**src/rtl/timer_ctrl_pkg.sv**
```systemverilog
`default_nettype none
// +-----------------------------------------------------------------+
// | timer_ctrl_pkg : shared state and mode encodings for timer_ctrl |
// | Revision 1.0                                                    |
// +-----------------------------------------------------------------+
package timer_ctrl_pkg;

  localparam logic [1:0] ST_IDLE  = 2'd0;
  localparam logic [1:0] ST_ARMED = 2'd1;
  localparam logic [1:0] ST_RUN   = 2'd2;

  localparam logic MODE_ONESHOT  = 1'b0;
  localparam logic MODE_PERIODIC = 1'b1;

endpackage
`default_nettype wire

```
**src/rtl/timer_ctrl_counter.sv**
```systemverilog
`default_nettype none
// +-----------------------------------------------------------------+
// | timer_ctrl_counter : free-running up counter, async + sync clear |
// | Revision 1.0                                                    |
// +-----------------------------------------------------------------+
module timer_ctrl_counter #(
  parameter int BW = 8
) (
  input  logic          clk_i,
  input  logic          arst_i,
  input  logic          clr_i,
  output logic [BW-1:0] count_o
);

  always_ff @(posedge clk_i or posedge arst_i) begin
    if (arst_i) begin
      count_o <= '0;
    end else if (clr_i) begin
      count_o <= '0;
    end else begin
      count_o <= count_o + 1'b1;
    end
  end

endmodule
`default_nettype wire

```
**src/rtl/timer_ctrl.sv**
```systemverilog
`default_nettype none
// +-----------------------------------------------------------------+
// | timer_ctrl : one-shot / periodic interval timer around a counter |
// | Revision 1.0                                                    |
// +-----------------------------------------------------------------+
module timer_ctrl
  import timer_ctrl_pkg::*;
#(
  parameter int BW  = 8,
  parameter int TCW = 16
) (
  input  logic           clk_i,
  input  logic           rst_i,
  input  logic           cfg_valid_i,
  output logic           cfg_ready_o,
  input  logic [BW-1:0]  cfg_period_i,
  input  logic           cfg_mode_i,
  input  logic           start_i,
  input  logic           stop_i,
  output logic           busy_o,
  output logic           tick_o,
  output logic           done_o,
  output logic [BW-1:0]  count_o,
  output logic [TCW-1:0] tick_cnt_o
);

  logic [1:0]    r_state;
  logic [1:0]    w_state_nxt;
  logic [BW-1:0] r_period;
  logic          r_mode;
  logic          w_run;
  logic          w_match;
  logic          w_cfg_fire;
  logic          w_start;
  logic          w_stop_run;
  logic          w_tick;
  logic          w_clr;

  assign w_run       = (r_state == ST_RUN);
  assign cfg_ready_o = !w_run;
  assign w_match     = w_run && (count_o == r_period);
  assign w_cfg_fire  = cfg_valid_i && cfg_ready_o;
  assign w_start     = (r_state == ST_ARMED) && start_i && !stop_i;
  assign w_stop_run  = w_run && stop_i;
  // A stop in the same cycle as a match suppresses the tick.
  assign w_tick      = w_match && !stop_i;
  assign w_clr       = rst_i || !w_run || w_match || w_stop_run;

  timer_ctrl_counter #(
    .BW (BW)
  ) u_counter (
    .clk_i   (clk_i),
    .arst_i  (1'b0),
    .clr_i   (w_clr),
    .count_o (count_o)
  );

  always_comb begin
    w_state_nxt = r_state;
    case (r_state)
      ST_IDLE:  if (w_cfg_fire) w_state_nxt = ST_ARMED;
      ST_ARMED: if (w_start) w_state_nxt = ST_RUN;
      ST_RUN: begin
        if (stop_i) begin
          w_state_nxt = ST_ARMED;
        end else if (w_match && (r_mode == MODE_ONESHOT)) begin
          w_state_nxt = ST_ARMED;
        end
      end
      default:  w_state_nxt = ST_IDLE;
    endcase
  end

  always_ff @(posedge clk_i) begin
    if (rst_i) begin
      r_state    <= ST_IDLE;
      r_period   <= '0;
      r_mode     <= MODE_ONESHOT;
      tick_o     <= 1'b0;
      done_o     <= 1'b0;
      busy_o     <= 1'b0;
      tick_cnt_o <= '0;
    end else begin
      r_state <= w_state_nxt;
      // Config lands on the same edge as a start, so it governs that run.
      if (w_cfg_fire) begin
        r_period <= cfg_period_i;
        r_mode   <= cfg_mode_i;
      end
      tick_o <= w_tick;
      done_o <= w_tick && (r_mode == MODE_ONESHOT);
      busy_o <= (w_state_nxt == ST_RUN);
      if (w_start) begin
        tick_cnt_o <= '0;
      end else if (w_tick) begin
        tick_cnt_o <= tick_cnt_o + 1'b1;
      end
    end
  end

endmodule
`default_nettype wire

```
**config.mk**
```make
export PLATFORM = ihp-sg13g2
export DESIGN_NAME = timer_ctrl
export DESIGN_NICKNAME = d
export VERILOG_FILES = /design/src/rtl/timer_ctrl_pkg.sv /design/src/rtl/timer_ctrl_counter.sv /design/src/rtl/timer_ctrl.sv
export SDC_FILE = /design/constraint.sdc
export NUM_CORES = 1
export LEC_CHECK = 0
export BUFFER_PORTS_ARGS = -buffer_cell sg13g2_buf_4
export CORE_ASPECT_RATIO = 0.8
export CORE_MARGIN = 20
export CORE_UTILIZATION = 50
export CTS_CLUSTER_DIAMETER = 40
export DETAILED_ROUTE_END_ITERATION = 10
export PLACE_DENSITY = 0.75
export RECOVER_POWER = 100
export SYNTH_ARGS = -nofsm -noshare
export SYNTH_HDL_FRONTEND = slang
export SYNTH_HIERARCHICAL = 1
export SYNTH_SLANG_ARGS = --single-unit
```
**constraint.sdc**
```tcl
create_clock -name clk_i -period 1.2 [get_ports clk_i]
set_input_delay 0.18 -clock clk_i [delete_from_list [all_inputs] [get_ports clk_i]]
set_output_delay 0.18 -clock clk_i [all_outputs]
set_load 0.03 [all_outputs]
```
# Yosys cells after proc, flatten, opt, wreduce, memory -nomap -nowiden
# Cells that the tools add are included.
# totals
regBits	38
inputBits	14
# op_classes
add_sub_neg	2
n_eq_ne	4
n_mux	5
bitwise_logic	1
reduce_logical	15
# op_table
operator	count
16-bit by 1-bit adder with 16-bit output (second input constant)	1
8-bit by 1-bit adder with 8-bit output (second input constant)	1
8-bit == test	1
1-bit logical AND	8
2-bit 2-to-1 mux	4
2-bit case mux with 3 select lines	1
2-bit == test (second input constant)	2
1-bit logical OR	3
2-bit by 1-bit == test with 1-bit output (second input constant)	1
1-bit zero test	2
2-bit zero test	1
2-bit OR reduction	1
1-bit inverter	1

# Longest topological paths before layout
# Gate-level depths: netlist of run 1.
# depth
word_depth	7
ltp_mapped	6
depth_no_buf	5

# Cells and area by module
# The synthesis of run 1 kept the hierarchy.
# by_module_without_submodules
module	instances	cells_per_inst	area_each_um2
timer_ctrl	1	159	2674.4
timer_ctrl_counter	1	34	647.7

# Worst setup path before layout of run 1
# No wires, ideal clock.
# synth_path
kind	register to register
from	reg, netlist name busy_o
to	reg tick_cnt_o[10]
setup_ps	128
arrival_time_ps	1264
t_required_ps	1072
setup_slack_ps	-192
path_stages_with_launch	6
path_buffers	0
period_less_slack_ps	1392
cell_sequence	dfrbpq_1 > nand2b_1 > nor3_1 > nand4_1 > or3_1 > a21oi_1
# synth_rtl
element	line_no	text
end signal: assignment	timer_ctrl.sv:96	tick_cnt_o <= tick_cnt_o + 1'b1;
end: declaration	timer_ctrl.sv:24	output logic [TCW-1:0] tick_cnt_o

# Worst setup path after layout of run 1
# layout_path
from	reg r_period[4]
to	reg tick_cnt_o[10]
# layout_via
elab_chain_cells	3
# layout_rtl
element	line_no	text
start: declaration	timer_ctrl.sv:29	logic [BW-1:0] r_period;
start signal: assignment	timer_ctrl.sv:87	r_period <= cfg_period_i;
8-bit == test	timer_ctrl.sv:41	assign w_match = w_run && (count_o == r_period);
1-bit logical AND	timer_ctrl.sv:41	
1-bit logical AND	timer_ctrl.sv:46	assign w_tick = w_match && !stop_i;
# No other way between the ends.
# A chain may end at the register's enable or synchronous reset.

==> metrics.md, run 1 <==
| Metric | Value |
|---|---|
| Result of the run | `complete, no violations` |
| Die Outline Area | `0.0148 mm²` |
| TritonCTS clock tree | `done` |
| Area overhead of the layout relative to synthesis | `31.7%` |
| First-pass GRT wire length | `9950 µm` |
| GRT Overall Usage | `0.0619` |
| Standard-cell rows | `18` |
| Cts-stage hold buffer count | `0` |
| Cell-by-cell listing of the critical path | `xor2_1 -> nor4_2 -> buf_2 -> nand4_1 -> buf_2 -> or3_1 -> a21oi_2` |
| Clock root buffer | `buf_4` |
| Final standard cell count with taps included and fillers excluded | `302` |
| Setup Skew | `6.36 ps` |
| Maximum buffer depth of the clock tree | `2` |
| Maximum fanout along the worst path | `6` |
| Effective utilization at floorplan | `0.538` |
| Slew margin rel. | `0.936` |
| Register Area | `0.00185 mm²` |
| Distinct cell type count of the synthesized netlist | `26` |
| Number of synthesized register bits | `37` |
| Max frequency | `~850 MHz` |
| Well-tap cell count | `0` |
| Number of maximum-capacitance constraint violations | `0` |
| Metal2 Wirelength | `3300 µm` |
| Hpwl dp | `~5000 µm` |
| Pin count of the biggest net entering global routing | `9` |
| Worst-Skew Late Latency | `230 ps` |
| Net count, final | `between 300 and 400` |
| Syn avg cell area | `17.2 µm²` |
| Number of buffers inserted during clock tree synthesis | `9` |
| Most used flip-flop cell after synthesis | `dfrbpq_1` |
| Path type of the worst setup path | `reg -> reg` |
| Area occupied by multi-input gates | `0.00142 mm²` |
| Critical path buffer and inverter count | `2` |
| Initial antenna violation count | `0` |
| Power per cell area | `between 500 and 600 mW/mm²` |
| Number of global-route vias before repair | `about 1.7k` |
| Number of sinks driven by the clock tree | `37` |
| Die X-Extent | `~130 µm` |
| Final Hold Vio Count | `0` |
| Clock transition at the registers of the reported paths | `~40 ps` |
| Setup crit end kind | `flop` |
| Least-Margin Pin Slew | `160 ps` |
| Antenna Cells | `0` |
| Worst hold path type | `in -> reg` |
| Total grt overflow | `0` |
| Cell with the biggest individual delay on the critical path | `dfrbpq_2` |
| Max incr delay on CP | `190 ps` |
| Leakage power | `between 100 and 150 nW` |
| Startpoint type of the worst setup path | `flop` |
| Worst vdd ir | `between 5000 and 6000 µV` |
| Height of the chip | `about 110 µm` |
| Number of top-level design ports | `42` |
| # port buffers | `between 40 and 50` |
| Mapped Area | `between 0.003 and 0.004 mm²` |
| Part of the Yosys area used for sequential elements | `0.546` |
| Final period util | `0.979` |
| Max-fanout violation count | `0` |
| Cell occurring most often along the worst timing path | `buf_2` |
| Maximum level of the CTS H-tree | `3` |
| Detailed-routing iteration count for the pre-antenna-repair pass | `4` |
| Instance count of the mapped netlist | `193` |
| Final routed DRC violation total | `0` |
| Number of vias per cell after detailed routing | `a little over 5` |
| Total power after layout | `0.00238 W` |
| WL Metal3 | `between 2000 and 3000 µm` |
| Setup repair after global routing missed its margin | `true` |
| Filler cells | `318` |
| Highest metal used | `Metal4` |
| Final Setup Violations | `0` |
| Via count of the routed design | `around 1.6k` |
| Starting DRT DRC Count | `51` |
| Max-slew violations | `0` |
| Placeable core area | `approximately 0.0062 mm²` |
| Largest delay contributor family on the critical path | `simple AND/OR/NAND/NOR gates` |
| Number of synthesis warnings | `4` |
| Final routed wirelength across all metal layers | `6260 µm` |
| Metal4 WL | `between 40 and 50 µm` |
| Worst endpoint data arrival time | `between 1000 and 1500 ps` |
| Instance count after placement with tap cells included | `285` |
| Wire length per cell | `around 21 µm` |
| Routability Congestion | `between 0.5 and 0.6` |
| Number of nets with antenna violations after routing | `0` |
| Crit path time final | `around 1200 ps` |
| Worst EP required | `1300 ps` |
| Fraction of layout cells with a size suffix above 1 | `0.192` |
## registers in the layout, summed over array words and instances (netlist names)
name and count:
r_period 8, u_counter/count_o 8, r_mode 1, tick_cnt_o 16
done_o 1, tick_o 1, busy_o 1, r_state 1
## cells by family after synthesis
group                     share of synthesized area
and+or+nand+nor                               0.231
AOI/OAI and AO/OA                             0.116
DFF                                           0.546
xor gates and xnor gates                     0.0743
buffers and inverters                        0.0284
other                                       0.00437
## placed cells by master (no fill, tap or decap), drive strengths merged
cell and count:
nand3 6, xnor2 6, tiehi 29, nor2 13, buf 84, tielo 1, nand2 28, nor4 3
and3 2, and2 1, or2 1, xor2 11, nand3b 2, inv 11, nor3 2, nor2b 1
nand2b 2, dfrbpq 37, nand4 5, and4 1, o21ai 17, a21oi 24, or3 14, a221oi 1
## final cells by class
class | count | share of cell area
clock inverter | 3 | 0.00373
clock buffer | 9 | 0.0299
multi-input combinational | 140 | 0.326
tie | 30 | 0.0498
sequential | 37 | 0.422
inverter | 8 | 0.00995
timing repair buffer | 75 | 0.159
## per-layer routing
metal,track usage,vias to the layer above
Metal1,-,880
Metal2,0.148,667
Metal3,0.105,10
Metal4,0,0
Metal5,0,-
## report_power, final
group	internal (W)	switching, W
clock network	0.000282	0.000278
registers	0.00170	0.00000903
logic	0.0000533	0.0000662
total	0.00203	0.000353
## final timing paths
check	startpoint	end	slack (ps)	cells past startpoint
worst max register to register	r_period[4]	tick_cnt_o[10]	20	7
worst max-delay path	r_period[4]	tick_cnt_o[10]	20	7
worst min register to register	r_mode	done_o	300	1
worst min-delay path	rst_i	r_period[4]	110	2
## what timing repair did
action | CTS | global route
setup endpoints to repair | 2 | 11
gates resized for setup | 0 | 23
pin swaps | 2 | 10
setup buffers | 4 | 1
## synth_stat cells, drive strengths merged (3+ instances only)
cell     n  area, µm²
dfrbpq  37       1810
nor4     3       54.4
nand3    6       54.4
a21oi   24        218
nand4    5       54.4
inv      8       43.5
xnor2    6       87.1
xor2    11        160
nor2    13       94.3
buf      6       50.8
nand2   28        203
or3     14        178
o21ai   17        154
## per-stage QoR
stage | worst slack [ps] | TNS [ps] | util | hold slack (ps) | cell area [µm²]
final | 24.7 | 0 | 0.709 | 111 | 4370
after global routing | -23.1 | -44.3 | 0.709 | 92.7 | 4370
after CTS | 6.81 | 0 | 0.729 | 106 | 4500
after detailed placement | -19.4 | -19.4 | 0.698 | 295 | 4310
after global placement | 9.06 | 0 | 0.698 | 298 | 4310
after floorplan | -73.4 | -421 | - | 233 | 3550
Power figures use the tool's default switching activity.
==> inputs of run 2 (changes only) <==
REMOVE_ABC_BUFFERS = 1   (was not set)
==> run 2 against run 1 <==
  * The flow now finishes with violations (negative setup slack)
  * Critical path depth down 1
  * Global-route usage increased by 0.38 points
  * Cell count grew 2.0%
  * Largest power group unchanged
  * Die area is the same
  * Clock skew is 1.4 ps lower
==> metrics.md, run 2 (synthesis gave the netlist of run 1 again) <==
| Metric | Value |
|---|---|
| Maximum level of the CTS H-tree | `3 (unchanged)` |
| Metal4 WL | `51 µm (+24%)` |
| Cell with the biggest individual delay on the critical path | `nor4_2` |
| Fraction of layout cells with a size suffix above 1 | `0.143 (-0.0492)` |
| Startpoint type of the worst setup path | `flop` |
| GRT Overall Usage | `0.0657 (+0.00380)` |
| Worst vdd ir | `5260 µV (-3.9%)` |
| Max frequency | `802 MHz (-5.7%)` |
| Number of top-level design ports | `42 (unchanged)` |
| Setup crit end kind | `flop` |
| Post-route cell area | `0.00441 mm² (+0.75%)` |
| Setup repair after global routing missed its margin | `true` |
| Via count of the routed design | `1670 (+7.3%)` |
| Height of the chip | `113 µm (unchanged)` |
| Maximum buffer depth of the clock tree | `2 (unchanged)` |
| Effective utilization at floorplan | `0.538 (unchanged)` |
| Filler cells | `300 (-5.7%)` |
| TritonCTS clock tree | `done` |
| Worst endpoint data arrival time | `1350 ps (+70 ps)` |
| Clock root buffer | `buf_4` |
| Number of vias per cell after detailed routing | `5.42 (+5.2%)` |
| WL Metal3 | `2930 µm (+0.10%)` |
| Largest registers | `tick_cnt_o x16, r_period x8, u_counter/count_o x8` |
| Final routed wirelength across all metal layers | `6870 µm (+9.7%)` |
| Least-Margin Pin Slew | `244 ps (+83.8 ps)` |
| Top library cells by usage in the layout, fill and taps aside | `58 x buf_1, 34 x dfrbpq_1, 29 x tiehi` |
| Cell-by-cell listing of the critical path | `xor2_1 -> nor4_2 -> nand4_1 -> buf_2 -> or3_1 -> a21oi_2` |
| Portion of total power attributed to the clock network | `0.238 (+0.003)` |
| Minimum setup slack in the final design | `-47.0 ps (-71.6 ps)` |
| Most common library cell in the layout ignoring fill and taps | `buf_1` |
| Path type of the worst setup path | `reg -> reg` |
| Total negative slack for setup checks | `-91.2 ps (-91.2 ps)` |
| Initial antenna violation count | `0 (unchanged)` |
| Net count, final | `321 (+1.9%)` |
| Area overhead of the layout relative to synthesis | `32.7%` |
| # port buffers | `41 (unchanged)` |
| Placeable core area | `0.00617 mm² (unchanged)` |
| Antenna Cells | `0 (unchanged)` |
| Wire length per cell | `22.3 µm (+7.6%)` |
| Max-slew violations | `0 (unchanged)` |
| Worst-Skew Late Latency | `230 ps (about the same)` |
| Final routed DRC violation total | `0 (unchanged)` |
| First-pass GRT wire length | `10800 µm (+8.1%)` |
| Most flop-heavy register | `tick_cnt_o` |
| Well-tap cell count | `0 (unchanged)` |
| Number of nets with antenna violations after routing | `0 (unchanged)` |
| Crit path time final | `1250 ps (+71.6 ps)` |
| Detailed-routing iteration count for the pre-antenna-repair pass | `4 (unchanged)` |
| Routability Congestion | `0.511 (+1.6%)` |
| Max-fanout violation count | `0 (unchanged)` |
| Result of the run | `finished with violations` |
| Number of maximum-capacitance constraint violations | `0 (unchanged)` |
| Power per cell area | `544 mW/mm² (-0.26%)` |
| Slew margin rel. | `0.903 (-0.0334)` |
| Hpwl dp | `5160 µm (+5.5%)` |
| Leakage power | `132 nW (+1.6%)` |
| Highest metal used | `Metal4` |
| Sw Ratio | `0.154 (+0.00576)` |
| Die X-Extent | `131 µm (unchanged)` |
| Gate power share | `0.053 (+0.003)` |
| Total grt overflow | `0 (unchanged)` |
| Clock transition at the registers of the reported paths | `40 ps (about the same)` |
| Standard-cell rows | `18 (unchanged)` |
| Die Outline Area | `0.0148 mm² (unchanged)` |
| Net switching power of the design | `0.000369 W (+4.4%)` |
| Number of buffers inserted during clock tree synthesis | `9 (unchanged)` |
| Cts-stage hold buffer count | `0 (unchanged)` |
| Final Setup Violations | `4 (+4)` |
| Number of sinks driven by the clock tree | `37 (unchanged)` |
| Worst EP required | `1300 ps (about the same)` |
| Critical path buffer and inverter count | `1 (-1)` |
| Int Pwr | `0.00203 W (-0.19%)` |
| Final Hold Vio Count | `0 (unchanged)` |
| Final period util | `1.04 (+0.0597)` |
| Number of global-route vias before repair | `1712 (+1.5%)` |
| Violations in the final reports | `negative setup slack` |
| Area post-placement | `0.00429 mm² (-0.38%)` |
| Worst hold path type | `in -> reg` |
| Largest delay contributor family on the critical path | `simple AND/OR/NAND/NOR gates` |
| Pin count of the biggest net entering global routing | `9 (unchanged)` |
| Number of flip-flops under the largest register name | `16 (unchanged)` |
| Maximum fanout along the worst path | `5 (-1)` |
| Fin Hold WS | `96.5 ps (-14.8 ps)` |
| Metal2 Wirelength | `3890 µm (+18%)` |
| Setup Skew | `4.98 ps (-1.38 ps)` |
| Starting DRT DRC Count | `48 (-5.9%)` |
| Setup WS pre-CTS | `-30.7 ps (-11.3 ps)` |
| Share of total power in sequential cells | `0.709 (-0.006)` |
| Final core occ | `0.714 (+0.00529)` |
| Max incr delay on CP | `250 ps (+60 ps)` |
==> run 2: changes by cell type in the layout (fill, tap and decap cells not counted), sizes merged <==
cell and change:
buf +6
==> run 2: worst paths after layout <==
kind | from | end | slack [ps] | depth (start not counted)
min reg2reg | r_mode | done_o | 300 | 1
max reg2reg | r_period[0] | tick_cnt_o[10] | -50 | 6
max | r_period[0] | tick_cnt_o[10] | -50 | 6
min | rst_i | busy_o | 100 | 2
==> run 2: stage by stage <==
step	total power, W	instances
global route	0.00247	308
CTS	0.00239	303
global placement	0.00183	286
floorplan	0.00178	215
finish	0.00240	308
detailed placement	0.00183	286
==> run 2: layer usage <==
layer / global-route usage / up-vias
Metal5: 0 / -
Metal4: 0 / 0
Metal3: 0.0994 / 16
Metal2: 0.175 / 760
Metal1: - / 894
==> run 2: repair_timing <==
| action | 4_1_cts | 5_1_grt |
|---|---|---|
| gates resized for setup | 3 | 16 |
| pin swaps | 3 | 12 |
| endpoints found under the setup margin | 9 | 25 |
| setup buffers | 5 | 6 |
==> run 2: power groups by stage <==
| stage | Sequential, W | Clock [W] | Combinational (W) |
|---|---|---|---|
| floorplan | 0.00172 | 0 | 0.0000618 |
| global placement | 0.00172 | 0 | 0.000112 |
| detailed placement | 0.00172 | 0 | 0.000113 |
| CTS | 0.00170 | 0.000579 | 0.000117 |
| global route | 0.00170 | 0.000633 | 0.000141 |
| finish | 0.00170 | 0.000569 | 0.000127 |
==> run 2: cell type report <==
| class | count | area [µm²] | area share |
|---|---|---|---|
| clock buffers | 9 | 131 | 0.0296 |
| tie cells | 30 | 218 | 0.0494 |
| multi-input cells | 140 | 1440 | 0.328 |
| clock inverters | 3 | 16.3 | 0.00371 |
| repair buffers | 81 | 737 | 0.167 |
| flip-flops and latches | 37 | 1820 | 0.413 |
| inverters | 8 | 43.5 | 0.00988 |
==> inputs of run 3 (changes only) <==
SKIP_LAST_GASP = 1   (was not set)
==> run 3 against run 2 <==
  * The flow still finishes with violations (negative setup slack)
  * Highest routed layer unchanged
  * Via count increased by 0.96%
  * Largest power group unchanged
  * Non-clock buffer count unchanged
  * Critical endpoint unchanged
  * Worst setup slack improved by 0.87 ps
==> metrics.md, run 3 (synthesis gave the netlist of run 1 again) <==
| Metric | Value |
|---|---|
| Filler cells | `301 (+0.33%)` |
| Leakage power | `132 nW (+0.38%)` |
| Placeable core area | `0.00617 mm² (unchanged)` |
| Most common library cell in the layout ignoring fill and taps | `buf_1` |
| Largest registers | `tick_cnt_o x16, r_period x8, u_counter/count_o x8` |
| Number of vias per cell after detailed routing | `5.47 (+0.96%)` |
| Cell with the biggest individual delay on the critical path | `nor4_2` |
| Final routed wirelength across all metal layers | `6890 µm (+0.28%)` |
| Violations in the final reports | `negative setup slack` |
| GRT Overall Usage | `0.0657 (unchanged)` |
| Effective utilization at floorplan | `0.538 (unchanged)` |
| Die Outline Area | `0.0148 mm² (unchanged)` |
| Starting DRT DRC Count | `54 (+13%)` |
| Worst R2R Start | `r_period[0]` |
| Height of the chip | `113 µm (unchanged)` |
| Power per cell area | `545 mW/mm² (+0.26%)` |
| Number of sinks driven by the clock tree | `37 (unchanged)` |
| Detailed-routing iteration count for the pre-antenna-repair pass | `4 (unchanged)` |
| Maximum level of the CTS H-tree | `3 (unchanged)` |
| Cell-by-cell listing of the critical path | `xor2_1 -> nor4_2 -> nand4_1 -> buf_2 -> or3_1 -> a21oi_2` |
| Result of the run | `finished with violations` |
| Area post-placement | `0.00429 mm² (unchanged)` |
| TritonCTS clock tree | `done` |
| Number of maximum-capacitance constraint violations | `0 (unchanged)` |
| Net count, final | `321 (unchanged)` |
| Max frequency | `803 MHz (about the same)` |
| Number of global-route vias before repair | `1712 (unchanged)` |
| Fraction of layout cells with a size suffix above 1 | `0.133 (-0.00974)` |
| Final Setup Violations | `5 (+1)` |
| Setup crit end kind | `flop` |
| Max-slew violations | `0 (unchanged)` |
| Well-tap cell count | `0 (unchanged)` |
| Worst hold path type | `in -> reg` |
| Slew margin rel. | `0.902 (about the same)` |
| Total grt overflow | `0 (unchanged)` |
| Number of nets with antenna violations after routing | `0 (unchanged)` |
| Worst endpoint data arrival time | `1340 ps (about the same)` |
| Beginning of the worst hold path | `rst_i` |
| Instance count after placement with tap cells included | `286 (unchanged)` |
| Final period util | `1.04 (about the same)` |
| Capture instance of the worst register-to-register path | `tick_cnt_o[10]` |
| Fin Hold WS | `99.3 ps (+2.84 ps)` |
| Max-fanout violation count | `0 (unchanged)` |
| Top library cells by usage in the layout, fill and taps aside | `59 x buf_1, 34 x dfrbpq_1, 29 x tiehi` |
| Number of top-level design ports | `42 (unchanged)` |
| Clock transition at the registers of the reported paths | `40 ps (about the same)` |
| Antenna Cells | `0 (unchanged)` |
| Worst-case reg-to-reg path depth | `6 (unchanged)` |
| Startpoint type of the worst setup path | `flop` |
| Crit path time final | `1250 ps (-0.871 ps)` |
| Maximum fanout along the worst path | `5 (unchanged)` |
| Via count of the routed design | `1686 (+0.96%)` |
| Initial antenna violation count | `0 (unchanged)` |
| First-pass GRT wire length | `10800 µm (unchanged)` |
| Pin count of the biggest net entering global routing | `9 (unchanged)` |
| Final routed DRC violation total | `0 (unchanged)` |
| Final standard cell count with taps included and fillers excluded | `308 (unchanged)` |
| Area overhead of the layout relative to synthesis | `32.3%` |
| Number of flip-flops under the largest register name | `16 (unchanged)` |
| Setup repair after global routing missed its margin | `true` |
| Worst EP required | `1300 ps (about the same)` |
| Setup Skew | `5.53 ps (+0.549 ps)` |
| Clock root buffer | `buf_4` |
| Standard-cell rows | `18 (unchanged)` |
| Number of buffers inserted during clock tree synthesis | `9 (unchanged)` |
| Final Hold Vio Count | `0 (unchanged)` |
| Post-route cell area | `0.00439 mm² (-0.29%)` |
| Most flop-heavy register | `tick_cnt_o` |
| Worst vdd ir | `5260 µV (about the same)` |
| End point of the worst hold path | `busy_o` |
| Reg2reg setup slack | `-50 ps (about the same)` |
| Path type of the worst setup path | `reg -> reg` |
| Wire length per cell | `22.4 µm (+0.28%)` |
| Least-Margin Pin Slew | `245 ps (+1.68 ps)` |
| # port buffers | `41 (unchanged)` |
| Routability Congestion | `0.511 (unchanged)` |
| Minimum setup slack in the final design | `-46.1 ps (+0.871 ps)` |
| Maximum buffer depth of the clock tree | `2 (unchanged)` |
| Die X-Extent | `131 µm (unchanged)` |
| Hpwl dp | `5160 µm (unchanged)` |
| Worst-Skew Late Latency | `230 ps (about the same)` |
| Depth of the worst hold-timing path | `2 (unchanged)` |
| Max incr delay on CP | `260 ps (about the same)` |
==> run 3: changes by cell type in the layout (fill, tap and decap cells not counted) <==
cell	change
a21oi_2	-2
a21oi_1	+2
buf_1	+1
buf_2	-1
==> run 3: layer usage <==
metal | global-route usage | vias up | wire length [µm]
Metal1 | - | 894 | -
Metal2 | 0.175 | 773 | 3890
Metal3 | 0.0994 | 19 | 2920
Metal4 | 0 | 0 | 78
Metal5 | 0 | - | 0
==> run 3: power by group <==
part | internal [W] | switching, W | total (W)
registers | 0.00169 | 0.00000885 | 0.00170
clock network | 0.000282 | 0.000287 | 0.000569
logic | 0.0000546 | 0.0000724 | 0.000127
total | 0.00203 | 0.000368 | 0.00239
==> run 3: critical path, delay by kind of cell (launching register included) <==
kind / cells / cell delay (ps)
flops: 1 / 200
simple gates: 3 / 590
xor+xnor: 1 / 110
buf+inv: 1 / 130
compound gates: 1 / 90
==> run 3: layout make-up <==
cell class	count	area, µm²	area share
clock inverters	3	16.3	0.00372
repair buffers	81	735	0.167
flip-flops and latches	37	1820	0.414
multi-input cells	140	1430	0.326
tie cells	30	218	0.0495
inverters	8	43.5	0.00991
clock buffers	9	131	0.0297
==> run 3: per-stage QoR <==
step | utilization | setup WS [ps] | TNS [ps] | power, W
finish | 0.712 | -46.1 | -81.0 | 0.00239
global placement | 0.696 | 20.9 | 0 | 0.00183
CTS | 0.726 | 0.561 | 0 | 0.00239
detailed placement | 0.696 | -30.7 | -131 | 0.00183
floorplan | - | -246 | -2700 | 0.00178
global route | 0.712 | -122 | -1100 | 0.00247
==> run 3: how the worst max path moves through the flow <==
stage	start	endpoint	slack, ps	depth (start not counted)
floorplan	busy_o	tick_cnt_o[11]	-250	5
global route	r_period[0]	tick_cnt_o[11]	-120	7
global placement	r_period[4]	tick_cnt_o[9]	20	6
finish	r_period[0]	tick_cnt_o[10]	-50	6
CTS	r_period[4]	tick_cnt_o[11]	0.6	6
detailed placement	u_counter/count_o[7]	tick_cnt_o[11]	-30	6
==> run 3: repair_timing <==
| action | 4_1_cts | 5_1_grt |
|---|---|---|
| gates resized for setup | 3 | 13 |
| setup buffers | 5 | 6 |
| pin swaps | 3 | 12 |
| hold buffers | 0 | 0 |
| endpoints found under the setup margin | 9 | 25 |
| hold endpoints to repair | 0 | 0 |
